`src/rtl/regfile_wb_buffer.sv`:
```
// Write-back queue between the execute stage and the register-file array.
// Result writes are queued in a small FIFO and drained one per cycle into
// the array's single write port; a combinational lookup forwards queued but
// not-yet-written values to readers, newest entry first.
module regfile_wb_buffer #(
    parameter int DEPTH = 4,
    parameter int AW    = 5,
    parameter int DW    = 32
) (
    input  logic                      Clk,
    input  logic                      Clrn,
    input  logic                      in_valid,
    output logic                      in_ready,
    input  logic [AW-1:0]             in_addr,
    input  logic [DW-1:0]             in_data,
    input  logic                      wb_stall,
    output logic                      wb_we,
    output logic [AW-1:0]             wb_addr,
    output logic [DW-1:0]             wb_data,
    input  logic [AW-1:0]             rd_addr,
    output logic                      fwd_hit,
    output logic [DW-1:0]             fwd_data,
    output logic [$clog2(DEPTH):0]    count
);

    localparam int PW = $clog2(DEPTH);
    localparam int CW = PW + 1;

    logic [AW-1:0] q_addr [DEPTH];
    logic [DW-1:0] q_data [DEPTH];
    logic [PW-1:0] rptr;
    logic [PW-1:0] wptr;

    logic not_empty;
    logic full;
    logic push;
    logic pop;

    // Handshake and drain decisions; r0 writes are accepted but never queued.
    always_comb begin
        not_empty = (count != '0);
        full      = (count == CW'(DEPTH));
        in_ready  = Clrn && !full;
        push      = in_valid && in_ready && (in_addr != '0);
        pop       = not_empty && !wb_stall && Clrn;
        wb_we     = pop;
        wb_addr   = '0;
        wb_data   = '0;
        if (Clrn && not_empty) begin
            wb_addr = q_addr[rptr];
            wb_data = q_data[rptr];
        end
    end

    // Pointer and occupancy state; a reset drops everything still queued.
    always_ff @(posedge Clk) begin
        if (!Clrn) begin
            rptr  <= '0;
            wptr  <= '0;
            count <= '0;
        end else begin
            if (push) wptr <= wptr + 1'b1;
            if (pop)  rptr <= rptr + 1'b1;
            case ({push, pop})
                2'b10:   count <= count + 1'b1;
                2'b01:   count <= count - 1'b1;
                default: count <= count;
            endcase
        end
    end

    // Entry storage carries no reset; occupancy alone decides what is valid.
    always_ff @(posedge Clk) begin
        if (push) begin
            q_addr[wptr] <= in_addr;
            q_data[wptr] <= in_data;
        end
    end

    // Forwarding search from oldest to newest so the newest match wins.
    always_comb begin
        logic [PW-1:0] idx;
        idx      = '0;
        fwd_hit  = 1'b0;
        fwd_data = '0;
        for (int i = 0; i < DEPTH; i++) begin
            idx = rptr + PW'(i);
            if ((CW'(i) < count) && (q_addr[idx] == rd_addr)) begin
                fwd_hit  = 1'b1;
                fwd_data = q_data[idx];
            end
        end
        if (!Clrn || (rd_addr == '0)) begin
            fwd_hit  = 1'b0;
            fwd_data = '0;
        end
    end

endmodule

```
`config.mk`:
```
export PLATFORM = ihp-sg13g2
export DESIGN_NAME = regfile_wb_buffer
export DESIGN_NICKNAME = d
export VERILOG_FILES = /design/src/rtl/regfile_wb_buffer.sv
export SDC_FILE = /design/constraint.sdc
export NUM_CORES = 1
export LEC_CHECK = 0
export ABC_AREA = 0
export BUFFER_PORTS_ARGS = -buffer_cell sg13g2_buf_2
export CAP_MARGIN = 20
export CORE_MARGIN = 20
export CORE_UTILIZATION = 40
export DETAILED_ROUTE_END_ITERATION = 10
export GPL_ROUTABILITY_DRIVEN = 0
export PLACE_DENSITY_LB_ADDON = 0.15
export SKIP_LAST_GASP = 1
export SLEW_MARGIN = 20
export SYNTH_ARGS = -nofsm -noshare
export SYNTH_HDL_FRONTEND = slang
export SYNTH_SLANG_ARGS = --single-unit
```
`constraint.sdc`:
```
create_clock -name Clk -period 3.2 [get_ports Clk]
set_input_delay 0.96 -clock Clk [delete_from_list [all_inputs] [get_ports Clk]]
set_output_delay 0.96 -clock Clk [all_outputs]
set_load 0.01 [all_outputs]
```
# == Yosys cells after proc, flatten, opt, wreduce, memory -nomap -nowiden ==
# Memories as Yosys holds them, arrays and structs flattened. A register that Yosys moved wholly into a read port is not among the register bits.
# Index checks and enable logic that the tools add are counted.
# Widths: inputs -> output; s select.
# op_classes
addsub,6
magnitude_cmp,4
eq_ne,7
mux,19
n_reduce_logical,18
# ops
operator,n
$mux 32,6
$eq 5x5->1,4
$logic_and 1x1->1,10
$mux 2,4
$mux 1,7
$lt 1x3->1 const A,2
$lt 2x3->1 const A,2
$pmux 3 s2,1
$logic_not 5->1,1
$mux 5,1
$reduce_bool 5->1,1
$add 2x1->2 const B,2
$add 2x2->2 const B,2
$add 3x1->3 const B,1
$eq 3x3->1 const B,1
$logic_not 1->1,3
$reduce_bool 3->1,1
$sub 3x1->3 const B,1
$eq 2x1->1 const B,1
$eq 2x2->1 const B,1
$reduce_bool 2->1,1
$logic_or 1x1->1,1
# word_totals
regBits,7
ram_bits,148
in_bits,46
output_inout_bits,75
word_cells,59
memories,2
# mem_list
memory,depth,word_bits,rd,rd_ports_with_merged_regs,wr,line_no,source
q_data,4,32,4,1,1,30,logic [DW-1:0] q_data [DEPTH];
q_addr,4,5,4,1,1,29,logic [AW-1:0] q_addr [DEPTH];

# == Depth between registers and ports, before layout ==
# Gate-level depths: netlist of the first run.
# An unclocked memory read counts as a cell.
# depth
ltp_word,8
depth_mapped,11
depth_no_buf,6

# == Least setup slack after synthesis of the first run ==
# OpenSTA, ideal clock, no wires.
# synth_timing
path_kind,input to output
from,input port rd_addr[2]
to,output port fwd_data[10]
arrival_ns,1.988
required_ns,2.240
setup_slack_ns,0.252
path_stages,8
path_buffers,3
path_cell_list,buf_1 -> xor2_1 -> nor4_2 -> nand3_1 -> buf_4 -> buf_16 -> a221oi_1 -> o21ai_1
# synth_via
elab_chain_len,7
word_cells_on_any_way,15
cone_classes,eq/ne (4); mux (5); reduce/logical (6)
# synth_rtl
element,line_no,source
start: declaration,20,"input logic [AW-1:0] rd_addr,"
$eq 5x5->1,88,if ((CW'(i) < count) && (q_addr[idx] == rd_addr)) begin
$logic_and 1x1->1,88,
$mux 32 (4 in series),88,
$mux 32 *,93,if (!Clrn || (rd_addr == '0)) begin
end: declaration,22,"output logic [DW-1:0] fwd_data,"
# Every way passes the cells marked *; elsewhere a longest branch is shown, timed or not.

# == Worst setup path after layout of the first run ==
# layout_timing
from,input port rd_addr[1]
to,output port fwd_data[28]
# Same word-level chain as after synthesis.

==> Flow_metrics.wiki, run 1 <==
{| class="wikitable"
! Metric !! Value
|-
| Status || finished, violations left
|-
| Violated checks || max-fanout violations
|-
| Maximum vdd ir drop || 4.02 mV
|-
| # clock sinks || 157
|-
| Relative max-transition margin || 85.5%
|-
| Worst path bufs/invs || 6
|-
| Library cell used as clock root buffer || sg13g2_buf_8
|-
| Number of hold buffers added after cts || 0
|-
| Crit path time final || 3.17 ns
|-
| CTS tree || built
|-
| Category of cells accounting for the largest share of critical-path delay || buffers and inverters
|-
| Most numerous cell in the Yosys netlist || sg13g2_mux2_1
|-
| Transition time at the pin with the least slew margin || 0.363 ns
|-
| RSZ-0062 raised after global routing || yes
|-
| DRC violation count after routing || 0
|-
| Maximum number of pins on one net before global-route repair || 17
|-
| Category of the worst setup path launch point || input pin
|-
| Arrival @ worst endpoint || 2.21 ns
|-
| Fraction of synthesized cell area taken by the top area cell type || 37.6%
|-
| Synth Area per Inst || 21.2 sq um
|-
| Boundary pin count || 121
|-
| Insertion delay to the later sink of the worst-skew pair || 0.37 ns
|-
| Fraction of layout instances using a drive strength above 1 || 19.3%
|-
| Number of fill cells in the layout || 2839
|-
| Capture point of the worst reg-to-reg path || q_data[2][27]
|-
| Launch point of the worst hold path || q_data[3][5]
|-
| Pins over their fanout limit || 1
|-
| Remaining antenna violation count || 0
|-
| Dominant cell type by area after synthesis || sg13g2_dfrbpq_1
|-
| Power density over the cells || 288 nW/um^2
|-
| First-pass DRT Iterations || 4
|-
| Metal4 wire length || 942 microns
|-
| Antenna fix cells || 0
|-
| Slowest stage cell, crit path || sg13g2_nor4_2
|-
| Path type of the worst min-delay path || flip-flop to flip-flop
|-
| Top cells by area in the synthesized netlist || sg13g2_dfrbpq_1, sg13g2_mux2_1, sg13g2_mux4_1, sg13g2_o21ai_1, sg13g2_a221oi_1
|-
| Largest stage delay, worst path || 0.16 ns
|-
| Total core area || 50300 sq um
|-
| Ratio of final minimum period to clock period || 99.2%
|-
| IO Port Bufs || 120
|-
| Number of well taps || 0
|-
| Cell count after synthesis || 966
|-
| Placed wire-length estimate after detailed placement || 35100 microns
|-
| Worst min-delay path endpoint || q_data[3][5]
|-
| Count of final hold-check violations || 0
|-
| Clock transition at the register clock pins on the worst setup and hold paths after CTS || 0.03 ns
|-
| Routed length per instance || 33.8 microns
|-
| CP Data Required Time || 2.24 ns
|-
| Sequential share of the synthesized area || 37.6%
|-
| Reg2reg setup slack || 1.42 ns
|-
| FF-to-FF path depth || 6
|-
| Final setup margin || 0.0267 ns
|-
| List of cells traversed by the critical path || buf_8, xor2_1, nor4_2, buf_2, nand3_1, buf_4, buf_16, buf_8, a221oi_1, o21ai_1, buf_2
|-
| Type of the worst setup path || input pin to primary output
|-
| Crit Path Max Fanout || 8
|-
| Number of standard cells in the final layout excluding fillers || 1360
|-
| Uppermost layer routed || Metal5
|-
| Warnings from Yosys || 1
|-
| Initial antenna violation count || 0
|-
| Post-Route Skew || 0.00635 ns
|-
| Pre-CTS setup slack || -0.0869 ns
|-
| Final Max Slew Viols || 0
|-
| H-tree depth reported by CTS || 5
|-
| Final Total Pwr || 7180 uW
|-
| Wire length of the first global-routing pass || 68300 microns
|-
| Max-capacitance violation count || 0
|-
| Vias after detailed routing || 8605
|-
| Netlist Area Pre-Place || 20400 sq um
|-
| Metal3 routed wirelength || 22100 microns
|-
| CTS Buf Count || 49
|-
| Element type at the critical path end || primary output
|-
| Initial core utilization || 40.6%
|-
| Final count of negative-setup-slack endpoints || 0
|-
| Die footprint || 70800 sq um
|-
| Total length of routed wires || 46000 microns
|-
| Final #Nets || 1405
|-
| Wire length on Metal2 || 23000 microns
|-
| Initial DRC count || 385
|-
| Number of different library cells in the post-synthesis netlist || 31
|-
| Ys flop type || sg13g2_dfrbpq_1
|-
| Total negative slack || 0 ns
|-
| Upper clock frequency limit || 0.315 GHz
|-
| Layout overhead on the synthesized area || 22.2%
|-
| Per-cell via count in the routed design || 6.33
|-
| DIE HEIGHT || 266 microns
|-
| Core Rows || 59
|-
| Cell leakage power || 1.75 uW
|-
| Horizontal die dimension || 266 microns
|-
| Worst r2r src || count[1]
|-
| Leading post-synthesis cells by instance count || sg13g2_mux2_1, sg13g2_dfrbpq_1, sg13g2_mux4_1, sg13g2_o21ai_1, sg13g2_buf_1
|-
| Worst hold path stage count || 1
|-
| Placed instance count || 1294
|-
| Global-route usage over all layers || 8.48%
|-
| Remaining Overflow, GRT || 0
|-
| Register bit total from synthesis || 157
|-
| Longest Clk Path Bufs || 3
|-
| Number of global-route vias before repair || 9232
|}
==> worst max path at each step <==
stage | startpoint | cells after the start | to | slack [ns]
2_1_floorplan | rd_addr[2] | 8 | fwd_data[10] | 0.25
3_3_place_gp | rd_addr[4] | 9 | fwd_data[28] | -0.05
3_5_place_dp | rd_addr[0] | 9 | fwd_data[12] | -0.09
4_1_cts | rd_addr[0] | 10 | fwd_data[12] | -0.02
5_1_grt | rptr[0] | 12 | fwd_data[25] | -0.06
6_report | rd_addr[1] | 11 | fwd_data[28] | 0.03
==> timing repair <==
item	CTS	global route
resized for setup	12	49
gates cloned	0	0
setup buffers	3	12
setup endpoints to repair	33	32
pin swaps	6	28
==> registers in the layout (all words and copies together), names as in the netlist, named ones only <==
name,count
count,3
q_addr,20
q_data,128
rptr,2
wptr,2
==> per-layer routing <==
metal   GRT usage, %  vias up
Metal2          19.5     3994
Metal3          14.8      125
Metal1             -     4484
Metal4        0.0368        2
Metal5             0        -
==> power by group <==
part           total [uW]  internal [uW]  switching, uW
registers            3450           3170            272
clock network        2190           1490            706
logic                1540            924            619
==> logic make-up (layout without fill, tap and decap cells) <==
family          Yosys count  count (layout)  share of synthesized area (%)
buf+inv                 137             375                           6.30
simple gates            185             185                           8.60
compound gates          102             102                           5.38
xor+xnor                 25              25                           1.78
flops                   157             157                           37.6
other cells               1             157                         0.0355
mux                     359             359                           40.3
==> metrics by stage <==
stage	utilization [%]	hold slack (ns)	area [sq um]
2_1_floorplan	-	0.319	21600
3_3_place_gp	45.8	0.335	23000
3_5_place_dp	45.8	0.334	23000
4_1_cts	49.0	0.344	24600
5_1_grt	49.6	0.356	25000
6_report	49.6	0.342	25000
==> placed cells by master, fill, tap and decap left out, drive strengths merged, types with 34 or more instances in the layout <==
cell / instances
dfrbpq: 157
mux4: 86
tiehi: 157
buf: 338
o21ai: 66
inv: 37
mux2: 273
nor2: 51
nor3: 38
nand3: 34
==> area by class of cell <==
class,instances,area (sq um),share of cell area (%)
clock buffers,49,1500,6.02
clock inverters,3,16.3,0.0654
inverters,34,185,0.741
multi-input cells,671,11500,45.9
flip-flops and latches,157,7700,30.8
tie cells,157,1140,4.56
repair buffers,289,2970,11.9
(Power assumes the default switching activity.)
==> run 2: changes to the inputs <==
Settings changed: SETUP_SLACK_MARGIN from default to 0.05.
Clock period 3.2 ns to 3.9 ns, I/O delays scaled along.
==> run 2 against run 1 <==
Effect of this change:
- the run still ends with max-fanout violations unresolved
- largest power group unchanged
- via count is 0.20% higher
- core utilization is 1.4 points lower
- register-to-register slack better by 0.52 ns
- critical endpoint is now fwd_data[20]
==> Flow_metrics.wiki, run 2 (synthesis gave the netlist of run 1 again) <==
{| class="wikitable"
! Metric !! Value
|-
| Final Total Pwr || 5830 uW
|-
| Worst min-delay path endpoint || q_data[3][8]
|-
| Die footprint || 70800 sq um
|-
| CTS tree || built
|-
| Remaining Overflow, GRT || 0
|-
| Routed length per instance || 33.9 microns
|-
| # clock sinks || 157
|-
| Per-cell via count in the routed design || 6.43
|-
| Number of hold buffers added after cts || 0
|-
| Remaining antenna violation count || 0
|-
| Antenna fix cells || 0
|-
| Clock transition at the register clock pins on the worst setup and hold paths after CTS || 0.03 ns
|-
| RSZ-0062 raised after global routing || no
|-
| Total core area || 50300 sq um
|-
| Type of the worst setup path || input pin to primary output
|-
| Commonest cells after routing, fill and taps aside || sg13g2_mux2_1, sg13g2_dfrbpq_1, sg13g2_tiehi
|-
| Number of flip-flops under the largest register name || 128
|-
| Registers with the most flip-flops || q_data: 128 flops, q_addr: 20 flops, count: 3 flops
|-
| Path type of the worst min-delay path || flip-flop to flip-flop
|-
| Most common library cell in the layout ignoring fill and taps || sg13g2_mux2_1
|-
| Category of the worst setup path launch point || input pin
|-
| Final Max Slew Viols || 0
|-
| Number of logic stages on the critical path including buffering || 9
|-
| First-pass DRT Iterations || 4
|-
| IO Port Bufs || 120
|-
| Crit path time final || 3.73 ns
|-
| Category of cells accounting for the largest share of critical-path delay || buffers and inverters
|-
| Arrival @ worst endpoint || 2.56 ns
|-
| Global-route usage over all layers || 8.45%
|-
| Layout overhead on the synthesized area || 18.7%
|-
| Core Rows || 59
|-
| DRC violation count after routing || 0
|-
| Total length of routed wires || 45500 microns
|-
| Element type at the critical path end || primary output
|-
| Largest Register || q_data
|-
| Number of well taps || 0
|-
| Reg2reg setup slack || 1.94 ns
|-
| Insertion delay to the later sink of the worst-skew pair || 0.38 ns
|-
| Maximum vdd ir drop || 3.07 mV
|-
| Violated checks || max-fanout violations
|-
| List of cells traversed by the critical path || buf_2, xor2_1, nor4_2, buf_2, buf_1, buf_1, a221oi_1, o21ai_1, buf_2
|-
| Count of final hold-check violations || 0
|-
| Wire length on Metal2 || 22700 microns
|-
| Capture point of the worst reg-to-reg path || q_data[0][24]
|-
| Longest Clk Path Bufs || 3
|-
| Number of global-route vias before repair || 9275
|-
| Final count of negative-setup-slack endpoints || 0
|-
| Final #Nets || 1385
|-
| Pins over their fanout limit || 1
|-
| Crit Path Max Fanout || 7
|-
| Most numerous cell on the critical path || sg13g2_buf_2
|-
| FF-to-FF path depth || 6
|-
| Max-capacitance violation count || 0
|-
| Final setup margin || 0.167 ns
|-
| Fin util || 48.2%
|-
| Upper clock frequency limit || 0.268 GHz
|-
| Metal3 routed wirelength || 22000 microns
|-
| Relative max-transition margin || 78.0%
|-
| Boundary pin count || 121
|-
| Wire length of the first global-routing pass || 68000 microns
|-
| Transition time at the pin with the least slew margin || 0.551 ns
|-
| Largest stage delay, worst path || 0.22 ns
|-
| Hold WS || 0.342 ns
|-
| Library cell used as clock root buffer || sg13g2_buf_8
|-
| Vias after detailed routing || 8622
|-
| Total negative slack || 0 ns
|-
| Worst hold path stage count || 1
|-
| Initial core utilization || 40.6%
|-
| H-tree depth reported by CTS || 5
|-
| Post-Route Skew || 0.00828 ns
|-
| DIE HEIGHT || 266 microns
|-
| Number of fill cells in the layout || 2871
|-
| Worst path bufs/invs || 5
|-
| Cell leakage power || 1.78 uW
|-
| Initial DRC count || 364
|-
| Slowest stage cell, crit path || sg13g2_o21ai_1
|-
| Metal4 wire length || 801 microns
|-
| Placed wire-length estimate after detailed placement || 34900 microns
|-
| Worst r2r src || count[1]
|-
| CTS Buf Count || 49
|-
| Fraction of layout instances using a drive strength above 1 || 14.6%
|-
| Pre-CTS setup slack || 0.106 ns
|-
| CP Data Required Time || 2.73 ns
|-
| Power density over the cells || 240 nW/um^2
|-
| Initial antenna violation count || 0
|-
| Horizontal die dimension || 266 microns
|-
| Ratio of final minimum period to clock period || 95.7%
|-
| Launch point of the worst hold path || q_data[3][8]
|-
| Maximum number of pins on one net before global-route repair || 17
|-
| Status || finished, violations left
|}
## run 2: cell types whose count changed in the layout (fill, tap and decap cells not counted)
cell,change
sg13g2_buf_16,-1
sg13g2_buf_1,+42
sg13g2_dfrbpq_2,-3
sg13g2_buf_4,-13
sg13g2_buf_8,-24
sg13g2_a21oi_2,-1
sg13g2_buf_2,-24
sg13g2_nand2b_1,+1
sg13g2_a21oi_1,+1
sg13g2_nand2b_2,-1
sg13g2_dfrbpq_1,+3
## run 2: per-layer routing
metal   vias to the layer above  global-route usage (%)  part of all wire [%]
Metal5                        -                       0                0.0044
Metal4                        2                       0                   1.8
Metal3                      126                    14.8                    48
Metal2                     4053                    19.4                    50
Metal1                     4441                       -                     -
## run 2: per-stage QoR
stage | instance area [sq um] | cells
2_1_floorplan | 21600 | 1122
3_3_place_gp | 22700 | 1287
3_5_place_dp | 22700 | 1287
4_1_cts | 24200 | 1339
5_1_grt | 24200 | 1340
6_report | 24200 | 1340
## run 2: layout make-up
type / count / area (sq um) / area share [%]
clock buffer: 49 / 1500 / 6.20
multi-input combinational: 671 / 11500 / 47.2
timing repair buffer: 269 / 2260 / 9.32
sequential: 157 / 7690 / 31.7
clock inverter: 3 / 16.3 / 0.0674
inverter: 34 / 185 / 0.763
tie: 157 / 1140 / 4.70
## run 2: worst max-delay path by stage
| stage | start | endpoint | slack, ns |
|---|---|---|---|
| finish | rd_addr[4] | fwd_data[20] | 0.17 |
| global route | rptr[1] | fwd_data[5] | 0.05 |
| CTS | rd_addr[4] | fwd_data[20] | 0.10 |
| detailed placement | rd_addr[4] | fwd_data[20] | 0.11 |
| global placement | rd_addr[4] | fwd_data[20] | 0.11 |
| floorplan | rd_addr[2] | fwd_data[10] | 0.53 |
## run 2: worst register-to-register path, delay by kind of cell, from the launching register on
family / cells / stage delay (ns)
simple gates: 4 / 0.93
buf+inv: 1 / 0.40
flops: 1 / 0.28
mux: 1 / 0.24
## run 2: timing repair
| action | 4_1_cts | 5_1_grt |
|---|---|---|
| setup buffers | 0 | 1 |
| gates resized for setup | 0 | 4 |
| endpoints found under the setup margin | 0 | 21 |
## run 2: power by group
group	switching (uW)	internal, uW
Combinational	488	719
Sequential	224	2600
Clock	574	1220
Total	1290	4540
==> run 3: changes to the inputs <==
Clock period 3.9 ns to 3.7 ns, I/O delays scaled along.
==> run 3 against run 2 <==
Effect of this change:
- non-clock buffer count fell by 1
- the flow still finishes with violations (max-fanout violations)
- flip-flop and latch count unchanged
- critical path type unchanged
- largest cell class unchanged
- hold slack worse by 0.00093 ns
- final cell count barely moved
- routed wire length is 0.54% lower
- combinational power increased by 7%
- clock power is 6% higher
- global-route usage about the same
- die area is the same
==> Flow_metrics.wiki, run 3 (synthesis gave the netlist of run 1 again) <==
{| class="wikitable"
! Metric !! Value
|-
| Largest Register || q_data
|-
| Final #Nets || 1384
|-
| Total negative slack || 0 ns
|-
| Maximum vdd ir drop || 3.71 mV
|-
| Upper clock frequency limit || 0.281 GHz
|-
| Largest stage delay, worst path || 0.29 ns
|-
| Initial core utilization || 40.6%
|-
| Hold WS || 0.341 ns
|-
| Vias after detailed routing || 8543
|-
| Most numerous cell on the critical path || sg13g2_buf_2
|-
| Placed instance count || 1282
|-
| Status || finished, violations left
|-
| Fin util || 48.3%
|-
| Total core area || 50300 sq um
|-
| Path type of the worst min-delay path || flip-flop to flip-flop
|-
| Worst r2r src || count[2]
|-
| Crit path time final || 3.56 ns
|-
| Power density over the cells || 254 nW/um^2
|-
| Initial antenna violation count || 0
|-
| Total length of routed wires || 45200 microns
|-
| Type of the worst setup path || input pin to primary output
|-
| Remaining antenna violation count || 0
|-
| Final Max Slew Viols || 0
|-
| Wire length of the first global-routing pass || 68300 microns
|-
| Antenna fix cells || 0
|-
| Most common library cell in the layout ignoring fill and taps || sg13g2_mux2_1
|-
| Reg2reg setup slack || 1.85 ns
|-
| Library cell used as clock root buffer || sg13g2_buf_8
|-
| Number of flip-flops under the largest register name || 128
|-
| Element type at the critical path end || primary output
|-
| Category of cells accounting for the largest share of critical-path delay || simple AND/OR/NAND/NOR gates
|-
| Slowest stage cell, crit path || sg13g2_and2_1
|-
| Violated checks || max-fanout violations
|-
| Number of global-route vias before repair || 9339
|-
| Horizontal die dimension || 266 microns
|-
| Pre-CTS setup slack || 0.0831 ns
|-
| List of cells traversed by the critical path || buf_2, xor2_1, nor4_2, and2_1, buf_1, nand3_1, o21ai_1, buf_2
|-
| Die footprint || 70800 sq um
|-
| Number of logic stages on the critical path including buffering || 8
|-
| RSZ-0062 raised after global routing || yes
|-
| Arrival @ worst endpoint || 2.45 ns
|-
| Number of hold buffers added after cts || 0
|-
| IO Port Bufs || 120
|-
| Fraction of layout instances using a drive strength above 1 || 16.8%
|-
| Flip-flop and latch area || 7690 sq um
|-
| Crit Path Max Fanout || 8
|-
| Insertion delay to the later sink of the worst-skew pair || 0.37 ns
|-
| Worst min-delay path endpoint || wptr[0]
|-
| Core Rows || 59
|-
| Number of fill cells in the layout || 2899
|-
| Longest Clk Path Bufs || 3
|-
| Clock transition at the register clock pins on the worst setup and hold paths after CTS || 0.02 ns
|-
| Pins over their fanout limit || 1
|-
| Boundary pin count || 121
|-
| CTS tree || built
|-
| Registers with the most flip-flops || q_data: 128 flops, q_addr: 20 flops, count: 3 flops
|-
| DIE HEIGHT || 266 microns
|-
| Layout overhead on the synthesized area || 19.0%
|-
| Cell leakage power || 1.76 uW
|-
| # clock sinks || 157
|-
| Relative max-transition margin || 79.1%
|-
| Ratio of final minimum period to clock period || 96.1%
|-
| Post-Route Skew || 0.00616 ns
|-
| Global-route usage over all layers || 8.44%
|-
| H-tree depth reported by CTS || 5
|-
| DRC violation count after routing || 0
|-
| Placed wire-length estimate after detailed placement || 34800 microns
|-
| Capture point of the worst reg-to-reg path || q_data[0][25]
|-
| Number of well taps || 0
|-
| Transition time at the pin with the least slew margin || 0.523 ns
|-
| Number of standard cells in the final layout excluding fillers || 1339
|-
| Category of the worst setup path launch point || input pin
|-
| Launch point of the worst hold path || wptr[0]
|-
| Final count of negative-setup-slack endpoints || 0
|-
| Count of final hold-check violations || 0
|-
| Worst hold path stage count || 2
|-
| Area taken by multi-input logic gates || 11500 sq um
|-
| Commonest cells after routing, fill and taps aside || sg13g2_mux2_1, sg13g2_buf_2, sg13g2_tiehi
|-
| Remaining Overflow, GRT || 0
|-
| Max-capacitance violation count || 0
|-
| CP Data Required Time || 2.59 ns
|-
| Per-cell via count in the routed design || 6.38
|-
| Routed length per instance || 33.8 microns
|-
| Initial DRC count || 410
|-
| First-pass DRT Iterations || 4
|-
| CTS Buf Count || 49
|-
| Final setup margin || 0.143 ns
|-
| Maximum number of pins on one net before global-route repair || 17
|-
| Worst path bufs/invs || 3
|-
| FF-to-FF path depth || 7
|}
[run 3: per-layer routing]
layer	wire length (microns)	vias to the layer above	share of wire, %	track usage [%]
Metal4	576	0	1.3	0.129
Metal3	22400	101	50	15.2
Metal5	0	-	0	0
Metal2	22300	4010	49	18.8
Metal1	-	4432	-	-
[run 3: power by group]
part	total, uW	internal, uW	switching, uW
logic	1290	770	525
clock network	1900	1280	611
registers	2980	2740	233
[run 3: final cells by class]
| class | count | area share [%] |
|---|---|---|
| clock buffer | 49 | 6.19 |
| sequential | 157 | 31.6 |
| clock inverter | 3 | 0.0672 |
| multi-input combinational | 671 | 47.1 |
| inverter | 34 | 0.761 |
| tie | 157 | 4.69 |
| timing repair buffer | 268 | 9.51 |
[run 3: worst max path at each step]
stage,start,endpoint,slack (ns)
after floorplan,rd_addr[2],fwd_data[10],0.45
after global placement,rd_addr[0],fwd_data[16],0.09
after detailed placement,rd_addr[0],fwd_data[17],0.08
after CTS,rptr[0],fwd_data[17],0.08
after global routing,rd_addr[1],fwd_data[5],0.03
final,rd_addr[0],fwd_data[9],0.14
[run 3: repair_timing]
action,4_1_cts,5_1_grt
gates resized for setup,1,14
hold endpoints to repair,0,0
pin swaps,0,6
setup endpoints to repair,6,30
setup buffers,0,5
cloned,0,0
[run 3: through the flow]
step / total power (uW) / cell area, sq um
2_1_floorplan: 3930 / 21600
3_3_place_gp: 4260 / 22700
3_5_place_dp: 4270 / 22700
4_1_cts: 6180 / 24200
5_1_grt: 6410 / 24300
6_report: 6170 / 24300
[run 3: worst reg2reg max path: stages (launching register included)]
cell and delay [ns]:
sg13g2_dfrbpq_1 0.24, sg13g2_inv_1 0.07, sg13g2_nor3_1 0.07, sg13g2_nor3_2 0.22, sg13g2_nor2b_1 0.17, sg13g2_nor2b_1 0.39
sg13g2_buf_1 0.34, sg13g2_mux2_1 0.22
